--- config.mk ---
export PLATFORM = ihp-sg13g2
export DESIGN_NAME = sap_1_controller_sequencer
export DESIGN_NICKNAME = d
export VERILOG_FILES = /design/src/rtl/sap_1_controller_sequencer.sv
export SDC_FILE = /design/constraint.sdc
export NUM_CORES = 1
export LEC_CHECK = 0
export ABC_AREA = 1
export BUFFER_PORTS_ARGS = -buffer_cell sg13g2_buf_2
export CAP_MARGIN = 20
export CORE_AREA = 25 25 88 91
export CTS_CLUSTER_SIZE = 8
export DETAILED_ROUTE_END_ITERATION = 16
export DIE_AREA = 0 0 113 116
export HOLD_SLACK_MARGIN = 0.03
export PLACE_DENSITY = 0.41
export REMOVE_ABC_BUFFERS = 1
export SETUP_SLACK_MARGIN = 0.02
export SLEW_MARGIN = 20
export SYNTH_ARGS = -nofsm -noshare
export SYNTH_HDL_FRONTEND = slang
export SYNTH_SLANG_ARGS = --single-unit
export TNS_END_PERCENT = 1
--- constraint.sdc ---
create_clock -name clk -period 1.35 [get_ports clk]
set_clock_uncertainty 0.1 [all_clocks]
set_input_delay 0.0675 -clock clk [delete_from_list [all_inputs] [get_ports clk]]
set_output_delay 0.0675 -clock clk [all_outputs]
set_load 0.01 [all_outputs]
--- src/rtl/sap_1_controller_sequencer.sv ---
`default_nettype none
// ============================================================================
//  Module   : sap_1_controller_sequencer
//  Purpose  : SAP-1 ring-counter sequencer (T1..T6 + HALT). Builds the 12-bit
//             control word from the ring state and the one-hot decode lines.
//             It also flags HLT and undecodable opcodes.
//  Revision : 1.0 - initial release
// ============================================================================
module sap_1_controller_sequencer #(
    parameter bit HALT_ON_ILLEGAL = 1'b0
) (
    input  logic        clk,
    input  logic        clr_n,
    input  logic        run,
    input  logic        lda,
    input  logic        add,
    input  logic        sub,
    input  logic        out,
    input  logic        hlt,
    output logic [11:0] con,
    output logic [5:0]  t_state,
    output logic        halted,
    output logic        illegal_op
);

    typedef enum logic [2:0] {
        ST_T1   = 3'd0,
        ST_T2   = 3'd1,
        ST_T3   = 3'd2,
        ST_T4   = 3'd3,
        ST_T5   = 3'd4,
        ST_T6   = 3'd5,
        ST_HALT = 3'd6
    } state_t;

    // Control word bit order: Cp Ep Lm CE Li Ei La Ea Su Eu Lb Lo
    localparam logic [11:0] CON_NONE   = 12'h000;
    localparam logic [11:0] CON_FETCH1 = 12'h600;  // Ep, Lm
    localparam logic [11:0] CON_FETCH2 = 12'h800;  // Cp
    localparam logic [11:0] CON_FETCH3 = 12'h180;  // CE, Li
    localparam logic [11:0] CON_ADDR   = 12'h240;  // Ei, Lm
    localparam logic [11:0] CON_LDA5   = 12'h120;  // CE, La
    localparam logic [11:0] CON_LDB5   = 12'h102;  // CE, Lb
    localparam logic [11:0] CON_ADD6   = 12'h024;  // La, Eu
    localparam logic [11:0] CON_SUB6   = 12'h02C;  // La, Su, Eu
    localparam logic [11:0] CON_OUT4   = 12'h011;  // Ea, Lo

    state_t      state;
    state_t      state_next;
    logic        illegal_next;
    logic [11:0] con_raw;
    logic [4:0]  dec_lines;
    logic        op_legal;

    // A legal opcode has exactly one decode line high.
    assign dec_lines = {hlt, out, sub, add, lda};
    assign op_legal  = (dec_lines != 5'd0) &&
                       ((dec_lines & (dec_lines - 5'd1)) == 5'd0);

    // Ring state register and sticky illegal-opcode flag.
    always_ff @(posedge clk or negedge clr_n) begin
        if (!clr_n) begin
            state      <= ST_T1;
            illegal_op <= 1'b0;
        end else begin
            state      <= state_next;
            illegal_op <= illegal_next;
        end
    end

    // Next state: advance only with run high; T4 decides HALT entry.
    always_comb begin
        state_next   = state;
        illegal_next = illegal_op;
        if (run) begin
            case (state)
                ST_T1:   state_next = ST_T2;
                ST_T2:   state_next = ST_T3;
                ST_T3:   state_next = ST_T4;
                ST_T4: begin
                    if (!op_legal) begin
                        illegal_next = 1'b1;
                    end
                    if ((op_legal && hlt) || (!op_legal && HALT_ON_ILLEGAL)) begin
                        state_next = ST_HALT;
                    end else begin
                        state_next = ST_T5;
                    end
                end
                ST_T5:   state_next = ST_T6;
                ST_T6:   state_next = ST_T1;
                ST_HALT: state_next = ST_HALT;
                default: state_next = ST_T1;
            endcase
        end
    end

    // Control word from state; execute steps only for a legal opcode.
    always_comb begin
        con_raw = CON_NONE;
        case (state)
            ST_T1: con_raw = CON_FETCH1;
            ST_T2: con_raw = CON_FETCH2;
            ST_T3: con_raw = CON_FETCH3;
            ST_T4: begin
                if (op_legal) begin
                    if (lda || add || sub) con_raw = CON_ADDR;
                    else if (out)          con_raw = CON_OUT4;
                end
            end
            ST_T5: begin
                if (op_legal) begin
                    if (lda)             con_raw = CON_LDA5;
                    else if (add || sub) con_raw = CON_LDB5;
                end
            end
            ST_T6: begin
                if (op_legal) begin
                    if (add)      con_raw = CON_ADD6;
                    else if (sub) con_raw = CON_SUB6;
                end
            end
            default: con_raw = CON_NONE;
        endcase
    end

    // Strobes are suppressed while frozen or held in reset.
    assign con = (clr_n && run) ? con_raw : CON_NONE;

    // One-hot ring view; all zero in HALT.
    always_comb begin
        t_state = 6'b000000;
        case (state)
            ST_T1:   t_state = 6'b000001;
            ST_T2:   t_state = 6'b000010;
            ST_T3:   t_state = 6'b000100;
            ST_T4:   t_state = 6'b001000;
            ST_T5:   t_state = 6'b010000;
            ST_T6:   t_state = 6'b100000;
            default: t_state = 6'b000000;
        endcase
    end

    assign halted = (state == ST_HALT);

endmodule
`default_nettype wire

======== Word-level counts from Yosys, hierarchy flattened ========
Cells that the tools add are included.
operators by class
  add/sub/neg operators ................... 1
  eq/ne operators ......................... 6
  muxes and demuxes ....................... 14
  bitwise operators ....................... 2
  reductions and logical operators ........ 10
operator list
  operator                                           number
  case mux 12 bit (6 select lines)                   1
  case mux 6 bit (6 select lines)                    1
  2-to-1 mux 9 bit                                   3
  2-to-1 mux 10 bit                                  2
  2-to-1 mux 6 bit                                   3
  case mux 3 bit (6 select lines)                    1
  2-to-1 mux 12 bit                                  1
  == test 3 bit (second input constant)              3
  == test 3 x 2 -> 1 bit (second input constant)     2
  AND 5 bit                                          1
  zero test 5 bit                                    1
  2-to-1 mux 5 bit                                   1
  nonzero test 5 bit                                 1
  subtractor 5 x 1 -> 5 bit (second input constant)  1
  == test 3 x 1 -> 1 bit (second input constant)     1
  logical AND 1 bit                                  3
  zero test 3 bit                                    1
  logical OR 1 bit                                   3
  AND reduction 3 bit                                1
  2-to-1 mux 2 bit                                   1
  inverter 1 bit                                     1
word-level totals
  register bits ........................... 4
  input port bits ......................... 8
  word-level logic and storage cells ...... 35

======== Logic depth before layout (Yosys ltp) ========
Gate-level depths: netlist (run 1).
  depth after elaboration ................. 7
  mapped depth ............................ 8
  gate-level depth less buffers ........... 7

======== Worst setup path before layout (run 1) ========
OpenSTA, ideal clock, no wires.
  path type ............................... flip-flop to output port
  start point ............................. register state[0]
  end point ............................... output port con[4]
  data arrival time ....................... 904 ps
  required time ........................... 1183 ps
  setup slack ............................. 278 ps
  cell stages (with the launch flop) ...... 8
  buffers on the path ..................... 1
  cells stage by stage .................... dfrbpq_1 > inv_4 > nor3_2 > inv_2 > nor2_2 > inv_2 > nor3_1 > buf_1
between the ends
  word-level cells in the longest chain between the ends .. 3
  elaborated cells on any way between the ends .. 8
RTL lines
  element                                      RTL line  RTL
  from (decl)                                  48        state_t state;
  from (signal assigned)                       66        state <= state_next;
  == test 3 bit, or another cell as far along  101       case (state)
  case mux 12 bit (6 select lines) *           101
  2-to-1 mux 12 bit *                          128       assign con = (clr_n && run) ? con_raw : CON_NONE;
  to (decl)                                    20        output logic [11:0] con,
Mark *: on every way between the ends. The rest lies on a longest branch, timed or not.

======== Worst setup path in the final report (run 1) ========
  start point ............................. register state[1]
  end point ............................... output port con[0]
The elaborated chain is that of the path after synthesis.

==> results of run 1 <==
[cell families (layout without fill, tap and decap cells)]
family,after synthesis,after routing,share of synthesized area [%]
flip-flops,4,4,24.7
buffers and inverters,16,45,12.8
AND/OR/NAND/NOR,47,47,57.9
AO/OA/AOI/OAI,4,4,4.58
[sequential cells by signal (all words and copies together), names as in the netlist]
| signal | flops |
|---|---|
| illegal_op | 1 |
| state | 3 |
[cells in the mapped netlist]
cell type	instances	area share (%)
nand3_1	1	1.1
nor2b_1	3	3.4
nor2_1	5	4.6
nand4_1	1	1.4
inv_4	1	1.4
nor2b_2	1	1.6
nand2_2	3	4.1
inv_2	4	3.7
o21ai_1	3	3.4
nand2b_1	3	3.4
buf_1	1	0.92
nand2_1	9	8.2
nor3_1	7	8.0
nor3_2	5	10
or2_1	1	1.1
a21oi_1	1	1.1
nor2_2	4	5.5
nand3b_1	1	1.6
dfrbpq_1	4	25
inv_1	10	6.9
and2_1	3	3.4
[routing by layer]
layer | wire length (um) | track usage, %
Metal4 | 0 | 0
Metal2 | 1410 | 7.10
Metal5 | 0 | 0
Metal3 | 826 | 3.08
[power by group through the flow]
| stage | combinational [mW] | clock (mW) | sequential [mW] |
|---|---|---|---|
| floorplan | 0.171 | 0 | 0.255 |
| global placement | 0.292 | 0 | 0.264 |
| detailed placement | 0.288 | 0 | 0.263 |
| CTS | 0.289 | 0.0732 | 0.262 |
| global route | 0.320 | 0.0789 | 0.271 |
| finish | 0.279 | 0.0715 | 0.265 |
[worst max-delay path, stage by stage, from the launching register on]
cell      delay, ns
dfrbpq_1       0.23
inv_2          0.08
nor3_2         0.14
inv_2          0.06
nor2_2         0.05
inv_2          0.04
nor3_1         0.13
buf_2          0.12
[final cells by class]
type,instances,area [um2]
multi-input combinational,51,495
timing repair buffer,27,245
inverter,15,94.3
fill,298,2950
sequential,4,198
clock buffer,3,27.2
[timing repair]
item / CTS / global route
resized for setup: 0 / 1
setup endpoints to repair: 0 / 2
setup buffers: 0 / 0
[worst min-delay path by stage]
stage | endpoint | from | slack [ns] | cells after the start
after floorplan | illegal_op | clr_n | 0.06 | 0
after global placement | state[0] | clr_n | 0.18 | 1
after detailed placement | illegal_op | clr_n | 0.18 | 1
after CTS | state[2] | clr_n | 0.04 | 1
after global routing | state[2] | clr_n | 0.04 | 1
final | state[1] | clr_n | 0.04 | 1
==> results.md, run 1 <==
Global route:
- For this run the aggregate overflow at the end of global routing stands at 0.
- Entering global routing, the biggest net connects 9 pins.
- The global-route wire length before repair is between 3000 and 4000 um.
- The via count of the first global-routing pass is 504.
- The initial antenna violation count is 0.
- The total global-route track usage is 2.44%.

Yosys:
- The per-instance average area after synthesis is ~11 um2.
- For this run, the number of Yosys warnings is 1.
- Of the synthesized area, sequential elements account for 24.7%.
- The number of flip-flops and latches in the synthesized netlist is 4.
- The number of different library cells used by synthesis comes to 21.
- The synthesized cell area is 793 um2.
- Counting every instance in the synthesized netlist gives 71.

Critical path:
- At the worst endpoint, the required time is about 1.2 ns.
- The register-to-register path setup slack is about 0.38 ns.
- Data on the critical path arrives at its endpoint at ~0.99 ns.
- The critical path ends at con[0].
- The worst setup path is launched from a flip-flop.
- The biggest fanout along the worst timing path is 5.
- The sort of element at the end of the critical path is a primary output.
- The critical path is of the reg -> out type.
- The endpoint of the most critical register-to-register path is state[1].
- The startpoint of the worst setup timing path is state[1].
- The startpoint identified for the worst register-to-register timing path is state[1].
- The number of cells traversed by the worst register-to-register path is 6.

Floorplan:
- The tapcell count is 0.
- The effective utilization at floorplan is a little under 20%.
- The core region is between 0.004 and 0.005 mm2.
- In this run the count of I/O pins placed on the die edge is 28.
- The overall die area is between 0.01 and 0.015 mm2.
- The horizontal die dimension is between 100 and 150 um.
- The floorplan has 17 rows.
- The height of the die is 116 um.

Clock tree:
- The number of clock buffers inserted by TritonCTS is 3.
- The number of sinks driven by the clock tree is 4.
- CTS built an H-tree with a depth of 1.
- The later pin in the worst-skew pair is clocked with a latency of 0.13 ns.
- The buffer cell driving the clock tree root is buf_2.
- The number of hold buffers added after CTS was 0.
- The clock passes through at most 2 buffers.
- TritonCTS built the clock tree.
- After clock tree synthesis, the clock-pin slew on the worst setup and hold paths is around 0.03 ns.

Power and ir drop:
- The cell internal power dissipation is around 0.38 mW.
- In this run the static leakage power is roughly 190 nW.
- The switching power is between 0.2 and 0.25 mW.
- Of the total power, the clock network draws between 10% and 20%.
- Of the total power, the share spent switching nets is about 39%.
- The power after layout is roughly 0.62 mW.
- Of the total power, registers draw 43.0%.
- IR analysis of the VDD net gives a maximum drop of around 2.5 mV.
- The power density over the cells is between 500 and 600 mW/mm2.
- Combinational logic is responsible for approximately 45% of the overall power.

Placement:
- The number of cells in the design after placement is just under 100.
- Prior to clock tree synthesis, the placed netlist has a worst setup slack of 0.268 ns.
- The wire-length estimate of the detail-placed layout is 2020 um.
- Once placement finished, the instance area stood at roughly 0.0010 mm2.
- The routability congestion estimate is between 0.4 and 0.5.
- During placement, the flow inserted port buffers numbering 27.

Route:
- The final routed DRC violation total is 0.
- The routed design has 2240 um of wire.
- The wire length per cell after detailed routing is 22.4 um.
- The starting DRC count in detailed routing is 32.
- The detail route stage leaves a number of antenna-violating nets equal to 0.
- Dividing the detail-routed via count by the number of cells gives between 4 and 5.
- The total iterations of the first detailed-routing run is 2.
- The number of vias in the routed layout is roughly 470.

Timing:
- The total count of max-transition violations in the final report came to 0.
- For the final routed database, the setup TNS stands at 0 ns.
- Of the available clock period, the critical path in the final layout requires 86.0%.
- The routed design could run at a clock period as short as 1.16 ns.
- Setup violations remaining at the end of the flow were counted as 0.
- Once routing completed, OpenROAD measured the worst setup slack at ~0.19 ns.
- The maximum operating frequency is between 800 and 900 MHz.
- The number of hold violations in the final report was 0.
- The hold slack is 0.0431 ns.
- The slew of the pin with the lowest slew margin is between 0.2 and 0.25 ns.
- Setup repair after global routing left no endpoint under its margin.
- The max-fanout violation count was 0.
- Measured against its own limit, the worst slew margin works out to between 90% and 100%.

Layout:
- The library cell used most frequently in the layout, excluding fill and tap cells, is buf_2.
- Cells with a size suffix above 1 make up 49.0% of the layout.
- The top cell types in the final layout, fill and taps aside, are buf_2 (30), inv_1 (10), nand2_1 (9).
- For this run, the share of the core covered by cells in the final layout is 26.4%.
- The total inserted antenna cells is 0.
- From synthesis to final layout, the design area changed by 33.6%.
- The summed area of non-filler cells in the final layout is roughly 0.0011 mm2.
- In the final design database the tool counted 110 nets.
- Once layout is complete, the cells apart from fillers number 100.

Flow run:
- The tool flagged a number of max-cap violations equal to 0.

Run status:
- The flow ran to the end, and the final reports show no timing, DRC or antenna violations.

Worst hold path:
- In this run the worst hold path is classified as in -> async.
(Power assumes the default switching activity.)
==> run 2, diff against run 1 <==
--- a/config.mk
+++ b/config.mk
@@ -8,10 +8,10 @@
 export ABC_AREA = 1
 export BUFFER_PORTS_ARGS = -buffer_cell sg13g2_buf_2
 export CAP_MARGIN = 20
-export CORE_AREA = 25 25 88 91
+export CORE_AREA = 24 24 87 90
 export CTS_CLUSTER_SIZE = 8
 export DETAILED_ROUTE_END_ITERATION = 16
-export DIE_AREA = 0 0 113 116
+export DIE_AREA = 0 0 111 114
 export HOLD_SLACK_MARGIN = 0.03
 export PLACE_DENSITY = 0.41
 export REMOVE_ABC_BUFFERS = 1
==> run 2 against run 1 <==
  * Setup slack got worse by 0.048 ns
  * Critical path type unchanged
  * Hold slack improved by 0.0022 ns
  * Wire length rose by 0.36%
  * Register-to-register slack got worse by 0.06 ns
  * Flip-flop and latch count did not move
  * Die area fell by 3.5%
  * Global-route usage rose by 0.089 points
  * Core utilization rose by 2.2 points
  * Maximum frequency fell by 4.0%
==> results.md, run 2 (same netlist as run 1, synthesis figures left out) <==
Timing:
- The aggregate negative setup slack is 0 ns (unchanged).
- The slew of the pin with the lowest slew margin is 0.225 ns (was 0.215 ns).
- The minimum period implied by the final worst setup slack is 1.21 ns (was 1.16 ns).
- Unrepaired setup endpoints after global routing: no (unchanged).
- The final number of setup-violating endpoints is 0 (unchanged).
- The hold slack is 0.0453 ns (was 0.0431 ns).
- The number of hold violations in the final report is 0 (unchanged).
- The headroom to the max-slew limit was 91.0% (was 91.4%).
- The post-route worst setup slack is 0.141 ns (was 0.189 ns).
- The max-fanout violation count is 0 (unchanged).
- The final worst-path cycle share is 89.5% (was 86.0%).
- The total count of max-transition violations in the final report came to 0 (unchanged).
- The maximum operating frequency is 827 MHz (was 862 MHz).

Floorplan:
- The overall die area came to 0.0127 mm2 (was 0.0131 mm2).
- The height of the die is 114 um (was 116 um).
- The tapcell count was 0 (unchanged).
- The horizontal die dimension is 111 um (was 113 um).
- The area of the placeable core is 0.00380 mm2 (was 0.00401 mm2).
- The number of primary I/O pins is 28 (unchanged).
- The standard-cell row count is 16 (was 17).
- The effective utilization at floorplan came to 20.8% (was 19.8%).

Critical path:
- The kind of critical path is reg -> out (unchanged).
- The biggest fanout along the worst timing path is 8 (was 5).
- The register-to-register path setup slack is 0.32 ns (was 0.38 ns).
- The sort of element at the end of the critical path is a primary output (unchanged).
- The arrival time at the worst endpoint is 1.04 ns (was 0.99 ns).
- The sort of element at the start of the critical path is a flip-flop (unchanged).
- The number of cells traversed by the worst register-to-register path is 6 (unchanged).
- The critical path data required time is 1.18 ns (about the same).
- The endpoint of the most critical register-to-register path is illegal_op (was state[1]).
- The source of the worst register-to-register timing path was state[0] (was state[1]).

Layout:
- The most common cell after layout, fill and taps aside is buf_2 (unchanged).
- Registers with the most flip-flops: state x3, illegal_op x1 (unchanged).
- The area growth from synthesis to layout came to 37.5% (was 33.6%).
- The share of post-route cells with drive strength above 1 was 47.1% (was 49.0%).
- The register bank with the most flops is state (unchanged).
- The number of flip-flops in the largest register is 3 (unchanged).
- The net count of the finished layout is 112 (was 110).
- The total inserted antenna cells is 0 (unchanged).
- Highest-count cells in the layout ignoring fill and taps: buf_2 (30), inv_1 (10), nand2_1 (9) (unchanged).

Placement:
- The routability congestion estimate is 0.519 (was 0.500).
- The count of port buffers added during placement came to 27 (unchanged).
- The worst slack after detailed placement is 0.270 ns (was 0.268 ns).
- The total half-perimeter wirelength after legalization and detailed placement is 2020 um (about the same).

Global route:
- The pin count of the biggest net entering global routing was 9 (unchanged).
- The total global-route track usage was 2.53% (was 2.44%).
- The initial antenna violation count is 0 (unchanged).
- The via count of the first global-routing pass came to 539 (was 504).
- The global-route wire length before repair is 3380 um (was 3330 um).
- The remaining global-route overflow is 0 (unchanged).

Route:
- The final routed DRC violation total is 0 (unchanged).
- The routed via count divided by cell count is 5.00 (was 4.69).
- The length of routed Metal3 wiring came to 1030 um (was 826 um).
- The wire length per cell after detailed routing was 22.0 um (was 22.4 um).
- The total length of routed Metal4 wires is 2 um (was 0 um).
- The number of vias in the routed layout is 510 (was 469).
- The total iterations of the first detailed-routing run is 4 (was 2).
- The starting DRC count in detailed routing is 25 (was 32).
- The highest metal layer with signal wires is Metal4 (was Metal3).
- The post-detailed-route count of antenna-violating nets is 0 (unchanged).
- The aggregate routed wire length was 2250 um (was 2240 um).
- The Metal2 routed wirelength after detailed routing is 1210 um (was 1410 um).

Power and ir drop:
- The leakage power total is 171 nW (was 186 nW).
- The worst ir drop on vdd came to 3.99 mV (was 2.46 mV).
- The power density over the cells was 566 mW/mm2 (was 582 mW/mm2).
- The power after layout was 0.617 mW (was 0.616 mW).

Worst hold path:
- The worst hold endpoint is state[0].
- The startpoint of the worst hold path is run.
- Counting instances, the worst hold path has a depth of 3.
- The type of the tightest min-delay check is in -> reg (was in -> async).

Clock tree:
- The number of hold buffers added after cts is 0 (unchanged).
- The number of H-tree levels came to 1 (unchanged).
- The number of sinks driven by the clock tree is 4 (unchanged).
- The total of cells resized after clock tree synthesis is 0 (unchanged).
- The clock tree buffer depth came to 2 (unchanged).
- The clock transition at the registers of the reported paths is 0.03 ns (about the same).
- The CTS tree is done (unchanged).
- The clock insertion delay at the later pin of the skew report is 0.14 ns (was 0.13 ns).
- The number of clock buffers inserted by TritonCTS is 3 (unchanged).
- The buffer cell driving the clock tree root is buf_2 (unchanged).
- The post-CTS setup buffer count is 0 (unchanged).

Run status:
- Outcome: complete, no violations (unchanged).

Flow run:
- The number of violations of the max-capacitance limit is 0 (unchanged).
[run 2: changes by cell type in the layout (fill, tap and decap cells not counted)]
| cell | before | now |
|---|---|---|
| dlygate4sd3_1 | 0 | 2 |
| dfrbpq_1 | 3 | 4 |
| dfrbpq_2 | 1 | 0 |
[run 2: worst max-delay path by stage]
stage,start,endpoint,slack (ns)
2_1_floorplan,state[0],con[0],0.34
3_3_place_gp,state[0],con[9],0.27
3_5_place_dp,state[0],con[9],0.27
4_1_cts,state[0],con[9],0.12
5_1_grt,state[0],con[9],0.03
6_report,state[0],con[0],0.14
[run 2: metal layers]
metal,track usage [%],vias to the layer above
Metal5,0,-
Metal2,6.40,224
Metal4,0,0
Metal1,-,284
Metal3,4.04,2
[run 2: stage by stage]
step,instance area [um2],std cells,util (%)
2_1_floorplan,786,70,-
3_3_place_gp,1030,97,27.1
3_5_place_dp,1030,97,27.1
4_1_cts,1060,100,27.8
5_1_grt,1090,102,28.7
6_report,1090,102,28.7
[run 2: critical path, stage by stage, from the launching register on]
cell and delay (ns):
dfrbpq_1 0.29, inv_4 0.06, nor3_2 0.15, inv_2 0.06, nor2_2 0.05, inv_2 0.04
nor3_1 0.13, buf_2 0.12
[run 2: cell type report]
| cell class | count | area [um2] |
|---|---|---|
| fillers | 286 | 2710 |
| clock buffers | 3 | 27.2 |
| repair buffers | 29 | 278 |
| multi-input cells | 51 | 495 |
| flip-flops and latches | 4 | 196 |
| inverters | 15 | 94.3 |
[run 2: power by group]
group | internal [mW] | switching (mW)
combinational | 0.121 | 0.162
sequential | 0.215 | 0.0476
clock | 0.0433 | 0.0284
total | 0.378 | 0.238
